**src/rtl/button_gesture_decoder.sv**
```systemverilog
// Groups debounced short-press pulses into single/double/triple clicks and
// recognises long presses and click-then-hold. Decoded events are queued in a
// small FIFO and handed out over a valid/ready interface.
//
// state   | meaning
// --------+-------------------------------------------------------------
// IDLE    | no click group open; waiting for a short or long press
// COLLECT | click group open; counting clicks, timer measures the gap
module button_gesture_decoder #(
  parameter int unsigned WINDOW_CYCLES = 25000000,
  parameter int unsigned MAX_CLICKS    = 3,
  parameter int unsigned FIFO_DEPTH    = 4
) (
  input  logic       clk,
  input  logic       rst,
  input  logic       short_i,
  input  logic       long_i,
  output logic       evt_valid_o,
  input  logic       evt_ready_i,
  output logic [2:0] evt_code_o,
  output logic       overflow_o,
  output logic       busy_o
);

  localparam int TW = $clog2(WINDOW_CYCLES);
  localparam int PW = $clog2(FIFO_DEPTH);
  localparam int CW = PW + 1;

  localparam logic [TW-1:0] TIMER_LAST = TW'(WINDOW_CYCLES - 1);
  localparam logic [2:0]    MAX_CODE   = 3'(MAX_CLICKS);
  localparam logic [CW-1:0] FULL_CNT   = CW'(FIFO_DEPTH);

  localparam logic [2:0] CODE_SINGLE     = 3'd1;
  localparam logic [2:0] CODE_LONG       = 3'd4;
  localparam logic [2:0] CODE_CLICK_LONG = 3'd5;

  typedef enum logic {
    IDLE    = 1'b0,
    COLLECT = 1'b1
  } state_t;

  state_t          state_q, state_d;
  logic [1:0]      clicks_q, clicks_d;
  logic [TW-1:0]   timer_q, timer_d;
  logic            push_req;
  logic [2:0]      push_code;
  logic [2:0]      clicks_inc;

  logic [2:0]      mem_q [FIFO_DEPTH];
  logic [PW-1:0]   wr_ptr_q, rd_ptr_q;
  logic [CW-1:0]   count_q;
  logic            overflow_q;
  logic            fifo_empty, fifo_full;
  logic            do_push, do_pop, do_drop;

  assign clicks_inc = {1'b0, clicks_q} + 3'd1;

  // Gesture FSM state, click count and gap timer.
  always_ff @(posedge clk) begin
    if (rst) begin
      state_q  <= IDLE;
      clicks_q <= 2'd0;
      timer_q  <= '0;
    end else begin
      state_q  <= state_d;
      clicks_q <= clicks_d;
      timer_q  <= timer_d;
    end
  end

  // Next-state and event decision; a long press always wins over a short one.
  always_comb begin
    state_d   = state_q;
    clicks_d  = clicks_q;
    timer_d   = timer_q;
    push_req  = 1'b0;
    push_code = 3'd0;
    case (state_q)
      IDLE: begin
        if (long_i) begin
          push_req  = 1'b1;
          push_code = CODE_LONG;
        end else if (short_i) begin
          if (MAX_CLICKS == 1) begin
            push_req  = 1'b1;
            push_code = CODE_SINGLE;
          end else begin
            state_d  = COLLECT;
            clicks_d = 2'd1;
            timer_d  = '0;
          end
        end
      end
      COLLECT: begin
        if (long_i) begin
          push_req  = 1'b1;
          push_code = CODE_CLICK_LONG;
          state_d   = IDLE;
          clicks_d  = 2'd0;
          timer_d   = '0;
        end else if (short_i && (clicks_inc == MAX_CODE)) begin
          push_req  = 1'b1;
          push_code = MAX_CODE;
          state_d   = IDLE;
          clicks_d  = 2'd0;
          timer_d   = '0;
        end else if (short_i) begin
          // A click in the final timer cycle still counts as in-window.
          clicks_d = clicks_q + 2'd1;
          timer_d  = '0;
        end else if (timer_q == TIMER_LAST) begin
          push_req  = 1'b1;
          push_code = {1'b0, clicks_q};
          state_d   = IDLE;
          clicks_d  = 2'd0;
          timer_d   = '0;
        end else begin
          timer_d = timer_q + TW'(1);
        end
      end
      default: begin
        state_d  = IDLE;
        clicks_d = 2'd0;
        timer_d  = '0;
      end
    endcase
  end

  assign fifo_empty = (count_q == '0);
  assign fifo_full  = (count_q == FULL_CNT);
  assign do_pop     = ~fifo_empty & evt_ready_i;
  // A pop frees a slot in the same cycle, so a full FIFO still accepts a push.
  assign do_push    = push_req & (~fifo_full | do_pop);
  assign do_drop    = push_req & fifo_full & ~do_pop;

  // Event storage; contents are only meaningful below the count, so no reset.
  always_ff @(posedge clk) begin
    if (do_push) begin
      mem_q[wr_ptr_q] <= push_code;
    end
  end

  // FIFO pointers, occupancy and sticky overflow flag.
  always_ff @(posedge clk) begin
    if (rst) begin
      wr_ptr_q   <= '0;
      rd_ptr_q   <= '0;
      count_q    <= '0;
      overflow_q <= 1'b0;
    end else begin
      if (do_push) begin
        wr_ptr_q <= wr_ptr_q + PW'(1);
      end
      if (do_pop) begin
        rd_ptr_q <= rd_ptr_q + PW'(1);
      end
      if (do_push && !do_pop) begin
        count_q <= count_q + CW'(1);
      end else if (!do_push && do_pop) begin
        count_q <= count_q - CW'(1);
      end
      if (do_drop) begin
        overflow_q <= 1'b1;
      end
    end
  end

  assign evt_valid_o = ~fifo_empty;
  assign evt_code_o  = fifo_empty ? 3'd0 : mem_q[rd_ptr_q];
  assign overflow_o  = overflow_q;
  assign busy_o      = (state_q == COLLECT);

endmodule

```
**config.mk**
```make
export PLATFORM = asap7
export DESIGN_NAME = button_gesture_decoder
export DESIGN_NICKNAME = d
export VERILOG_FILES = /design/src/rtl/button_gesture_decoder.sv
export SDC_FILE = /design/constraint.sdc
export NUM_CORES = 1
export LEC_CHECK = 0
export ABC_CLOCK_PERIOD_IN_PS = 340
export BUFFER_PORTS_ARGS = -buffer_cell BUFx4_ASAP7_75t_R
export CORE_UTILIZATION = 57
export CORNER = BC
export DETAILED_ROUTE_END_ITERATION = 10
export GPL_TIMING_DRIVEN = 0
export HOLD_SLACK_MARGIN = 12.0
export PLACE_DENSITY_LB_ADDON = 0.3
export SETUP_SLACK_MARGIN = 10.0
export SYNTH_ARGS = -nofsm -noshare
export SYNTH_HDL_FRONTEND = slang
export SYNTH_SLANG_ARGS = --single-unit
```
**constraint.sdc**
```tcl
# times in ps, capacitances in fF
create_clock -name clk -period 340 [get_ports clk]
set_input_delay 34 -clock clk [delete_from_list [all_inputs] [get_ports clk]]
set_output_delay 34 -clock clk [all_outputs]
set_load 2 [all_outputs]
```
# == After elaboration in Yosys (flattened, before gate mapping) ==
# Memory sizes are Yosys's and may differ from the RTL's. A register that Yosys moved wholly into a read port is not among the register bits.
# Cells that the tools add are included.
# op_classes
n_bitwise,9
n_reduce_logical,9
addsub,7
mux,40
n_eq_ne,6
# ops
cell,n
25-bit 2-to-1 mux,6
25-bit one-hot mux with 2 select lines,1
"25-bit by 1-bit adder with 25-bit output, second input constant",1
"25-bit == test, second input constant",1
2-bit 2-to-1 mux,11
3-bit 2-to-1 mux,5
1-bit 2-to-1 mux,13
"2-bit by 1-bit adder with 2-bit output, second input constant",3
3-bit one-hot mux with 2 select lines,1
"5-bit by 3-bit inequality test with 1-bit output, second input constant",1
1-bit bitwise AND,4
"2-bit inequality test, second input constant",2
1-bit NOT,4
1-bit one-hot mux with 2 select lines,2
2-bit one-hot mux with 2 select lines,1
"2-bit by 1-bit adder with 3-bit output, second input constant",1
"3-bit by 1-bit adder with 3-bit output, second input constant",1
"3-bit by 2-bit == test with 1-bit output, second input constant",1
"3-bit == test, second input constant",1
1-bit logical AND,3
3-bit logical NOT,1
3-bit AND reduction,1
"3-bit by 1-bit subtractor with 3-bit output, second input constant",1
1-bit logical NOT,2
other kinds (3),3
# totals
register_bits,36
word_cells,79
n_memories,1
output_inout_bits,6
input_bits,5
mem_bits_rw,12
# memory_table
memory,depth,word_bits,read_ports,rd_clocked_by_memory_dff,write_ports,line,text
mem_q,4,3,1,1,1,49,logic [2:0] mem_q [FIFO_DEPTH];

# == Depth between registers and ports, before layout ==
# Gate-level depths: netlist of run 1.
# depth
word_depth,11
depth_mapped,10
ltp_nobuf,9

# == Least setup slack after synthesis of run 1 ==
# Ideal clock, no wire load.
# synth_path
kind,reg2reg
start,reg timer_q[18]
end,reg count_q[2]
path_buffers,1
synth_period_minus_slack_ps,270.2
arrival_ps,255.1
setup_slack_ps,69.8
required_ps,324.9
stages_incl_launch_ff,11
setup_ps,15.1
cell_sequence,DFFHQNx1 -> OR4x1 -> BUFx2 -> OR2x2 -> OR5x1 -> AOI21x1 -> INVx1 -> FAx1 -> AND3x1 -> AO22x1 -> AO21x1
# synth_between
elab_chain_len,10
elab_cells_between_ends,12
classes_between,eq/ne (1); mux (6); bitwise (1); reduce/logical (4)
# synth_rtl
item,line,text
start: declaration,44,"logic [TW-1:0] timer_q, timer_d;"
start signal: assignment,67,timer_q <= timer_d;
25-bit == test (*),111,end else if (timer_q == TIMER_LAST) begin
1-bit 2-to-1 mux (*),111,
1-bit 2-to-1 mux (*),107,end else if (short_i) begin
1-bit 2-to-1 mux (*),101,end else if (short_i && (clicks_inc == MAX_CODE)) begin
1-bit 2-to-1 mux (*),95,if (long_i) begin
1-bit one-hot mux with 2 select lines (*),78,case (state_q)
1-bit bitwise AND (*),133,assign do_push = push_req & (~fifo_full | do_pop);
1-bit logical NOT,159,end else if (!do_push && do_pop) begin
1-bit logical AND,159,
2-bit nonzero test (no source line),-,
end signal: assignment,158,count_q <= count_q + CW'(1);
end signal: assignment,160,count_q <= count_q - CW'(1);
end: declaration,51,logic [CW-1:0] count_q;
# Every way passes the cells marked *; elsewhere a longest branch is shown, timed or not.
# A chain may end at the register's enable or synchronous reset.

# == Worst setup path in the final report of run 1 ==
# Ends and elaborated chain as after synthesis.

==> summary.txt, run 1 <==
Logic synthesis
  – Synth cell types: 32
  – Seq cells post-synth: 50
  – Ys flop type: DFFHQNx1
  – Top cell type's share of synthesized area: 38.7%
  – Synth Cell Area: 37.7 sq um
  – Share of flip-flops with an asynchronous set or reset: 0%
  – Syn Nets: 302
  – Avg Cell Area, Syn: 0.127 sq um
  – Leading post-synthesis cells by cell area: DFFHQNx1 39%, OA211x2 5.6%, NAND2x1 5.3%, AND3x1 5.1%, NOR2x1 4.6%
  – Post-synth top area cell: DFFHQNx1
  – Post-synthesis sequential area ratio: 38.7%
  – Yosys warns: 1
  – Synthesized instance count: 296

Floorplan
  – Die H: 10.1 um
  – Starting Density: 59.4%
  – I/O pins: 11
  – Die ar.: 103 sq um
  – Die Wd: 10.1 um
  – Core area: 63.4 sq um
  – Num rows: 29

CTS
  – Cts bufs inserted: 5
  – CTS tree: done
  – Worst-path clk slew: 35 ps
  – CTS resizes: 0
  – Post-CTS Setup Bufs: 0
  – Insertion delay to the later sink of the worst-skew pair: 43 ps
  – Bufs on Longest Clock Path: 2
  – TritonCTS Sinks: 50
  – H-tree depth: 2
  – Cts hold-fix bufs: 2
  – CTS root buffer: BUFx2

Finish
  – Final core utilization: 66.0%
  – Finished Layout Cells: 374
  – Antenna cells: 0
  – Share of layout cells above drive strength 1: 33.5%
  – Filler cells: 367
  – P&R area growth vs syn: 11.1%
  – Nets: 321

Status
  – Outcome: finished, final reports clean

Worst setup path
  – Worst Setup End Kind: register
  – Critical path required time: 375 ps
  – Critical path type: register to register
  – Worst EP arrival: 322 ps
  – Critical-path maximum fanout: 7
  – R2r setup slk: 53 ps
  – CP startpoint: timer_q[18]
  – R2R depth: 10
  – Crit path to: count_q[2]
  – Reg2Reg Capture Point: count_q[2]
  – RR Startpoint: timer_q[18]
  – Startpoint type of the worst setup path: register

Global routing
  – Vias in the first global route: 2334
  – Pin count of the biggest net entering global routing: 17
  – Total GRT Usage: 7.24%
  – Total gr overflow: 0
  – First-pass GRT wire length: 973 um

STA
  – Slew @ Worst Pin: 42.7 ps
  – RSZ-0062 raised after global routing: no
  – Setup_tns: 0 ps
  – Slew Viols, Final: 0
  – Fin. Hold Viols: 0
  – Final period util: 84.4%
  – Final min period: 287 ps
  – Slew headroom: 86.6%
  – # setup viols final: 0
  – Hold slack: 14.5 ps
  – Max frequency: 3.48 GHz
  – Worst Clk Skew: 4.23 ps

Run
  – Max_cap viols: 0

Detailed routing
  – Routed len/inst: 1.48 um
  – Total Wirelength: 553 um
  – M4 WL: 23 um
  – Initial DRC count: 33
  – Remaining antenna violation count: 0
  – M3 routed WL: 284 um
  – Drt pass-1 iters: 2
  – DRT M2 WL: 233 um
  – DR DRC count: 0
  – Vias per inst: 6.61
  – Vias post-DR: 2474
  – Top layer in use: M5

Placement
  – Hpwl dp: 411 um
  – GP Congestion: 0.524
  – Placed Cells: 364
  – Port Buf Inserts: 10

Power
  – P_leak: 26.2 nW
  – Total power: 700 uW
  – Peak VDD IR: 3600 uV
  – Pwr Density: 16700 nW/um^2

Hold path
  – Hold Path Class: primary input to register
## layout by cell type (no fill, tap or decap)
cell	n
BUFx3	2
AND2x2	13
OR4x2	2
AOI21x1	2
INVx3	1
AO21x1	16
INVx2	1
OR4x1	4
NOR2x1	20
NAND3x1	2
AND5x1	5
DFFHQNx1	50
FAx1	1
BUFx24	2
OR5x1	5
AOI221x1	1
AO22x1	1
AND3x1	22
BUFx4	10
AND4x1	4
AOI211x1	2
OR3x2	1
OA22x2	1
NAND2x1	23
BUFx6f	2
XOR2x2	6
INVx1	26
NOR3x1	1
AND3x2	1
OA211x2	18
OR3x1	12
OA21x2	10
OAI21x1	13
BUFx2	18
OR2x2	18
## cells in the mapped netlist (2+ instances only)
cell type and n:
AND2x2 13, AND3x1 22, AND4x1 4, AND5x1 5
AO21x1 16, AOI211x1 2, AOI21x1 2, BUFx2 11
BUFx3 2, BUFx6f 2, DFFHQNx1 50, INVx1 26
NAND2x1 23, NAND3x1 2, NOR2x1 20, OA211x2 18
OA21x2 10, OAI21x1 13, OR2x2 18, OR3x1 12
OR4x1 4, OR4x2 2, OR5x1 5, XOR2x2 6
## state kept, by name (all words and copies together) (netlist names), named ones only
register,cells
timer_q,25
mem_q,12
count_q,3
clicks_q,2
rd_ptr_q,2
wr_ptr_q,2
busy_o,1
overflow_o,1
## how the worst min path moves through the flow
| stage | from | endpoint | slack (ps) | cells after the start |
|---|---|---|---|---|
| after floorplan | rst | count_q[1] | 29 | 1 |
| after global placement | timer_q[3] | timer_q[3] | 45 | 2 |
| after detailed placement | timer_q[3] | timer_q[3] | 46 | 2 |
| after CTS | rst | overflow_o | 13 | 3 |
| after global routing | rst | overflow_o | 12 | 3 |
| final | rst | overflow_o | 14 | 3 |
## through the flow
step / setup WS [ps] / instance area, sq um
4_1_cts: 54.2 / 41.8
6_report: 53.0 / 41.8
5_1_grt: 44.1 / 41.8
3_5_place_dp: 55.3 / 40.4
3_3_place_gp: 56.4 / 40.4
2_1_floorplan: 69.8 / 37.7
## where the power goes
group	switching (mW)	internal [mW]	leakage, nW
Combinational	0.0985	0.109	17.0
Clock	0.0772	0.101	1.18
Sequential	0.0296	0.286	8.04
Total	0.205	0.495	26.2
## cell families (layout without fill, tap and decap cells)
| kind of cell | after synthesis | count (layout) | synth area share, % |
|---|---|---|---|
| compound gates | 64 | 64 | 18.9 |
| xor+xnor | 6 | 6 | 2.56 |
| simple gates | 133 | 133 | 32.8 |
| flops | 50 | 50 | 38.7 |
| buf+inv | 42 | 62 | 6.54 |
| fa+ha+maj | 1 | 1 | 0.542 |
## area by class of cell
cell class	count	area (sq um)	area share, %
timing repair buffer	12	1.17	2.79
clock buffer	7	1.24	2.96
sequential	50	14.6	34.9
clock inverter	1	0.0729	0.174
inverter	27	1.20	2.86
buffer	15	1.27	3.03
tap	58	1.69	4.04
multi-input combinational	204	20.6	49.3
## worst max-delay path: stages (launching register included)
cell	delay [ps]
DFFHQNx1	54
OR4x1	29
BUFx2	22
OR2x2	20
OR5x1	38
AOI21x1	15
INVx1	20
FAx1	26
AND3x1	25
AO22x1	17
AO21x1	13
## metal layers
layer,vias to the layer above,track usage [%]
M1,1058,-
M2,1345,15.9
M3,58,15.1
M7,-,0
M5,0,2.11
M4,13,1.91
M6,0,0
(Power assumes the default switching activity.)
==> run 2, diff against run 1 <==
- ABC_CLOCK_PERIOD_IN_PS: 340 -> 240
- CORE_UTILIZATION: 57 -> 55
- clock period: 340 -> 240 ps (I/O delays scaled with it)
==> run 2 against run 1 <==
The flow now finishes with violations (negative setup slack). Final cell count rose by 8.0%. Sequential cell count unchanged. Die area up 2.9%. Power increased by 40%. Worst setup slack worse by 60 ps. First-iteration DRC count rose by 48%. Cell area increased by 6.1%. Clock power increased by 28%. Combinational power rose by 48%. Non-clock buffer count grew 28. Fmax is 16% higher. Worst hold slack got worse by 0.85 ps.
==> summary.txt, run 2 (same netlist as run 1, synthesis figures left out) <==
Worst setup path
  – Worst EP arrival: 283 ps (-40 ps)
  – R2R depth: 9 (-1)
  – Crit path to: count_q[2]
  – Startpoint type of the worst setup path: register
  – R2r setup slk: -7 ps (-60 ps)
  – Worst Setup End Kind: register
  – Critical-path maximum fanout: 3 (-4)
  – CP startpoint: timer_q[24]
  – Critical path type: register to register
  – RR Startpoint: timer_q[24]
  – Critical path required time: 276 ps (-99 ps)
  – Reg2Reg Capture Point: count_q[2]

Detailed routing
  – M3 routed WL: 345 um (+21%)
  – Vias post-DR: 2651 (+7.2%)
  – DR DRC count: 0 (unchanged)
  – Drt pass-1 iters: 3 (+1)
  – Vias per inst: 6.56 (-0.80%)
  – M4 WL: 26 um (+13%)
  – Total Wirelength: 625 um (+13%)
  – Remaining antenna violation count: 0 (unchanged)
  – Initial DRC count: 49 (+48%)
  – DRT M2 WL: 241 um (+3.4%)
  – Routed len/inst: 1.55 um (+4.6%)

CTS
  – Bufs on Longest Clock Path: 2 (unchanged)
  – CTS root buffer: BUFx2
  – Insertion delay to the later sink of the worst-skew pair: 43 ps (about the same)
  – H-tree depth: 2 (unchanged)
  – CTS tree: done
  – Cts bufs inserted: 5 (unchanged)
  – TritonCTS Sinks: 50 (unchanged)
  – Worst-path clk slew: 35 ps (about the same)

STA
  – RSZ-0062 raised after global routing: yes
  – Setup_tns: -6.96 ps (-6.96 ps)
  – Hold slack: 13.6 ps (-0.847 ps)
  – Slew @ Worst Pin: 43.2 ps (+0.429 ps)
  – Fin. Hold Viols: 0 (unchanged)
  – Worst Clk Skew: 4.72 ps (+0.490 ps)
  – # setup viols final: 1 (+1)
  – Slew headroom: 86.5% (-0.13 points)
  – Final min period: 247 ps (-40.1 ps)
  – Max frequency: 4.05 GHz (+16%)
  – Final period util: 103% (+18 points)
  – Final worst slack: -6.96 ps (-59.9 ps)
  – Slew Viols, Final: 0 (unchanged)

Floorplan
  – Core area: 66.5 sq um (+4.8%)
  – Num rows: 30 (+3.4%)
  – Die Wd: 10.3 um (+1.4%)
  – Die ar.: 106 sq um (+2.9%)
  – I/O pins: 11 (unchanged)
  – Die H: 10.3 um (+1.4%)
  – Starting Density: 56.6% (-2.7 points)

Global routing
  – Pin count of the biggest net entering global routing: 16 (-1)
  – Total GRT Usage: 7.33% (+0.086 points)
  – Total gr overflow: 0 (unchanged)
  – Vias in the first global route: 2535 (+8.6%)
  – First-pass GRT wire length: 1060 um (+8.5%)

Finish
  – Most frequent cells in the layout: 44 x DFFHQNx1, 29 x BUFx3, 25 x INVx1
  – Multi-input logic area: 20.7 sq um (+0.28%)
  – Register area: 14.7 sq um (+0.60%)
  – Final core utilization: 66.8% (+0.82 points)
  – Most common cell after layout, fill and taps aside: DFFHQNx1
  – Most flop-heavy register: timer_q
  – Share of layout cells above drive strength 1: 41.0% (+7.4 points)
  – Top Registers: timer_q: 25 flops, mem_q: 12 flops, count_q: 3 flops
  – Nets: 349 (+8.7%)
  – Max FFs per register: 25 (unchanged)
  – Antenna cells: 0 (unchanged)
  – P&R area growth vs syn: 17.9%
  – Filler cells: 374 (+1.9%)

Hold path
  – Min-Delay Path Depth: 4 (+1)
  – Hold Path Class: primary input to register

Status
  – Outcome: complete, but fails checks
  – Failing checks: negative setup slack

Power
  – Cell Int Power: 689 uW (+39%)
  – Pwr Density: 22100 nW/um^2 (+32%)
  – Switching fraction of total power: 29.8% (+0.48 points)
  – Total power: 982 uW (+40%)
  – Logic pwr share: 31.2% (+1.6 points)
  – P_leak: 30.5 nW (+16%)
  – Sequential share of power: 45.5% (+0.5 points)
  – Peak VDD IR: 5180 uV (+44%)
  – Switch Pwr: 292 uW (+42%)
  – Clock power share: 23.2% (-2.2 points)

Placement
  – GP Congestion: 0.532 (+1.6%)
  – Hpwl dp: 437 um (+6.3%)
  – Port Buf Inserts: 10 (unchanged)

Run
  – Max_cap viols: 0 (unchanged)
-- run 2: worst min path at each step --
stage,from,to
after global placement,rst,count_q[1]
after floorplan,rst,count_q[1]
final,rst,count_q[1]
after global routing,rst,count_q[1]
after detailed placement,rst,count_q[1]
after CTS,rst,count_q[1]
-- run 2: worst max-delay path: stages (launching register included) --
cell and delay, ps:
DFFHQNx2 47, OR2x2 18, OR5x1 32, OR5x1 38
AOI21x1 15, INVx2 11, FAx1 22, AND3x1 26
AO22x1 17, AO21x1 13
-- run 2: final cells by class --
class	instances	area share, %
multi-input cells	204	46.6
repair buffers	40	8.21
flip-flops and latches	50	33.0
clock buffers	8	2.59
plain buffers	15	2.92
well taps	60	3.94
inverters	27	2.73
-- run 2: routing by layer --
layer / part of all wire (%) / track usage, %
M7: 0 / 0
M6: 0 / 0
M3: 55 / 16.8
M2: 39 / 14.8
M4: 4.2 / 1.65
M5: 1.9 / 1.91
-- run 2: power groups by stage --
stage	clock, mW	sequential, mW	combinational [mW]
2_1_floorplan	0	0.456	0.246
3_3_place_gp	0	0.461	0.290
3_5_place_dp	0	0.461	0.295
4_1_cts	0.229	0.447	0.301
5_1_grt	0.235	0.451	0.320
6_report	0.228	0.447	0.307
-- run 2: timing repair --
action | 4_1_cts | 5_1_grt
hold buffers | 3 | 0
setup buffers | 21 | 5
pin swaps | 8 | 13
endpoints found under the setup margin | 11 | 8
gates resized for setup | 8 | 1
cloned | 1 | 0
endpoints found under the hold margin | 4 | 0
-- run 2: metrics by stage --
step,std cells,setup slack [ps],area (sq um)
floorplan,296,-17.3,37.7
global placement,366,-28.5,40.5
detailed placement,366,-31.8,40.5
CTS,399,-11.6,43.9
global route,404,-12.3,44.4
finish,404,-6.96,44.4
==> run 3, diff against run 2 <==
- CORE_UTILIZATION: 55 -> 40
- MAX_ROUTING_LAYER: unset -> M5
- TNS_END_PERCENT: unset -> 30
==> run 3 against run 2 <==
The run still ends with negative setup slack unresolved. Critical path depth stayed put. Utilization is 18 points lower. Fmax is 1.8% lower. Sequential cell count stayed put. Power is 2.7% lower. Worst hold slack better by 0.60 ps. First-iteration DRC count is 110% higher. Die area is 30% higher. Sequential power hardly changed. Combinational power is 1% higher. Non-clock buffer count stayed put. Global-route usage is 0.27 points higher.
==> summary.txt, run 3 (same netlist as run 1, synthesis figures left out) <==
Status
  – Outcome: complete, but fails checks
  – Failing checks: negative setup slack

Placement
  – GP Congestion: 0.566 (+6.5%)
  – Port Buf Inserts: 10 (unchanged)
  – Placed Cells: 376 (+2.7%)
  – DP Area: 40.8 sq um (+0.72%)
  – Hpwl dp: 446 um (+1.9%)
  – Setup WS pre-CTS: -33.9 ps (-2.11 ps)

Finish
  – Most common cell after layout, fill and taps aside: DFFHQNx1
  – Multi-input logic area: 20.7 sq um (unchanged)
  – Most frequent cells in the layout: 44 x DFFHQNx1, 28 x BUFx3, 25 x INVx1
  – Antenna cells: 0 (unchanged)
  – Share of layout cells above drive strength 1: 41.0% (unchanged)
  – Finished Layout Cells: 414 (+2.5%)
  – Nets: 349 (unchanged)
  – P&R area growth vs syn: 18.3%
  – Design area: 44.5 sq um (+0.33%)
  – Filler cells: 494 (+32%)
  – Most flop-heavy register: timer_q
  – Register area: 14.7 sq um (unchanged)
  – Max FFs per register: 25 (unchanged)
  – Top Registers: timer_q: 25 flops, mem_q: 12 flops, count_q: 3 flops

Detailed routing
  – Vias post-DR: 2605 (-1.7%)
  – Drt pass-1 iters: 3 (unchanged)
  – Total Wirelength: 634 um (+1.4%)
  – Remaining antenna violation count: 0 (unchanged)
  – DR DRC count: 0 (unchanged)
  – Vias per inst: 6.29 (-4.1%)
  – Routed len/inst: 1.53 um (-1.0%)
  – Initial DRC count: 104 (+110%)

Floorplan
  – Starting Density: 41.2% (-15 points)
  – Core area: 91.3 sq um (+37%)
  – Die ar.: 137 sq um (+30%)
  – Die Wd: 11.7 um (+14%)
  – Die H: 11.7 um (+14%)
  – Num rows: 35 (+17%)
  – I/O pins: 11 (unchanged)

Worst setup path
  – Crit-path cells: OR2x2, OR5x1, OR5x1, AOI21x1, INVx2, FAx1, AND3x1, AO22x1, AO21x1
  – Worst Setup End Kind: register
  – Worst EP arrival: 287 ps (+5 ps)
  – Startpoint type of the worst setup path: register
  – Critical path type: register to register
  – CP most frequent cell: OR5x1
  – Delay-heaviest family, CP: simple AND/OR/NAND/NOR gates
  – Critical-path maximum fanout: 4 (+1)
  – Critical path required time: 276 ps (about the same)
  – Worst path bufs/invs: 1 (unchanged)
  – CP max stage delay: 48 ps (about the same)
  – Max stage delay cell, worst path: DFFHQNx2
  – R2r setup slk: -12 ps (-5 ps)

CTS
  – Cts bufs inserted: 5 (unchanged)
  – Bufs on Longest Clock Path: 2 (unchanged)
  – TritonCTS Sinks: 50 (unchanged)
  – CTS tree: done
  – Worst-path clk slew: 35 ps (about the same)
  – Insertion delay to the later sink of the worst-skew pair: 43 ps (about the same)
  – H-tree depth: 2 (unchanged)
  – CTS root buffer: BUFx2

STA
  – Max frequency: 3.97 GHz (-1.8%)
  – Slew Viols, Final: 0 (unchanged)
  – RSZ-0062 raised after global routing: yes
  – Final min period: 252 ps (+4.65 ps)
  – Final period util: 105% (+1.9 points)
  – Worst Clk Skew: 4.43 ps (-0.287 ps)
  – Fin. Hold Viols: 0 (unchanged)
  – Final worst slack: -11.6 ps (-4.65 ps)
  – Slew headroom: 86.4% (-0.098 points)
  – # setup viols final: 2 (+1)
  – Hold slack: 14.2 ps (+0.602 ps)
  – Slew @ Worst Pin: 43.5 ps (+0.314 ps)

Global routing
  – Vias in the first global route: 2501 (-1.3%)
  – Pin count of the biggest net entering global routing: 16 (unchanged)
  – Total gr overflow: 0 (unchanged)
  – First-pass GRT wire length: 1070 um (+1.2%)
  – Total GRT Usage: 7.60% (+0.27 points)

Power
  – Peak VDD IR: 6690 uV (+29%)
  – P_leak: 30.5 nW (about the same)
  – Pwr Density: 21400 nW/um^2 (-3.0%)

Run
  – Max_cap viols: 0 (unchanged)

Hold path
  – Hold Path Class: primary input to register
run 3: what timing repair did:
| action | CTS | global route |
|---|---|---|
| setup buffers | 20 | 6 |
| gates resized for setup | 7 | 2 |
| hold buffers | 3 | 0 |
| setup endpoints to repair | 11 | 16 |
| hold endpoints to repair | 4 | 0 |
| pin swaps | 7 | 20 |
| cloned | 1 | 0 |
run 3: final cells by class:
type	instances	share of cell area, %
Timing Repair Buffer	40	8.31
Multi-Input combinational cell	204	46.4
Tap cell	70	4.58
Sequential cell	50	32.9
Inverter	27	2.72
Buffer	15	2.91
Clock buffer	7	1.96
Clock inverter	1	0.164
run 3: where the power goes:
part           switching, mW  internal [mW]  leakage, nW
registers             0.0419          0.405         8.31
clock network          0.106         0.0919        0.766
logic                  0.145          0.166         21.4
total                  0.293          0.663         30.5
run 3: worst reg2reg max path, delay by kind of cell (launching register included):
kind	cells	stage delay, ps
buffers and inverters	1	13
AO/OA/AOI/OAI	3	45
adder cells (fa/ha/maj)	1	24
AND/OR/NAND/NOR	4	116
flip-flops	1	48
run 3: worst paths after layout:
check               from          to  cells past startpoint
max          timer_q[22]  count_q[2]                      9
min                  rst  count_q[1]                      4
max reg2reg  timer_q[22]  count_q[2]                      9
min reg2reg   overflow_o  overflow_o                      2
run 3: per-stage QoR:
stage	power (mW)	TNS [ps]	util, %
after detailed placement	0.756	-88.0	44.6
after CTS	0.950	-10.6	48.1
final	0.955	-11.7	48.8
after global placement	0.752	-85.7	44.6
after floorplan	0.702	-23.0	-
after global routing	0.985	-23.2	48.8
run 3: layer usage:
metal  vias up  wire [um]  track usage, %
M1        1114          -               -
M2        1403        256            12.4
M3          76        335            12.8
M4          12         31            1.50
M5           0         10            1.34
M6           0          0               -
M7           -          0               -
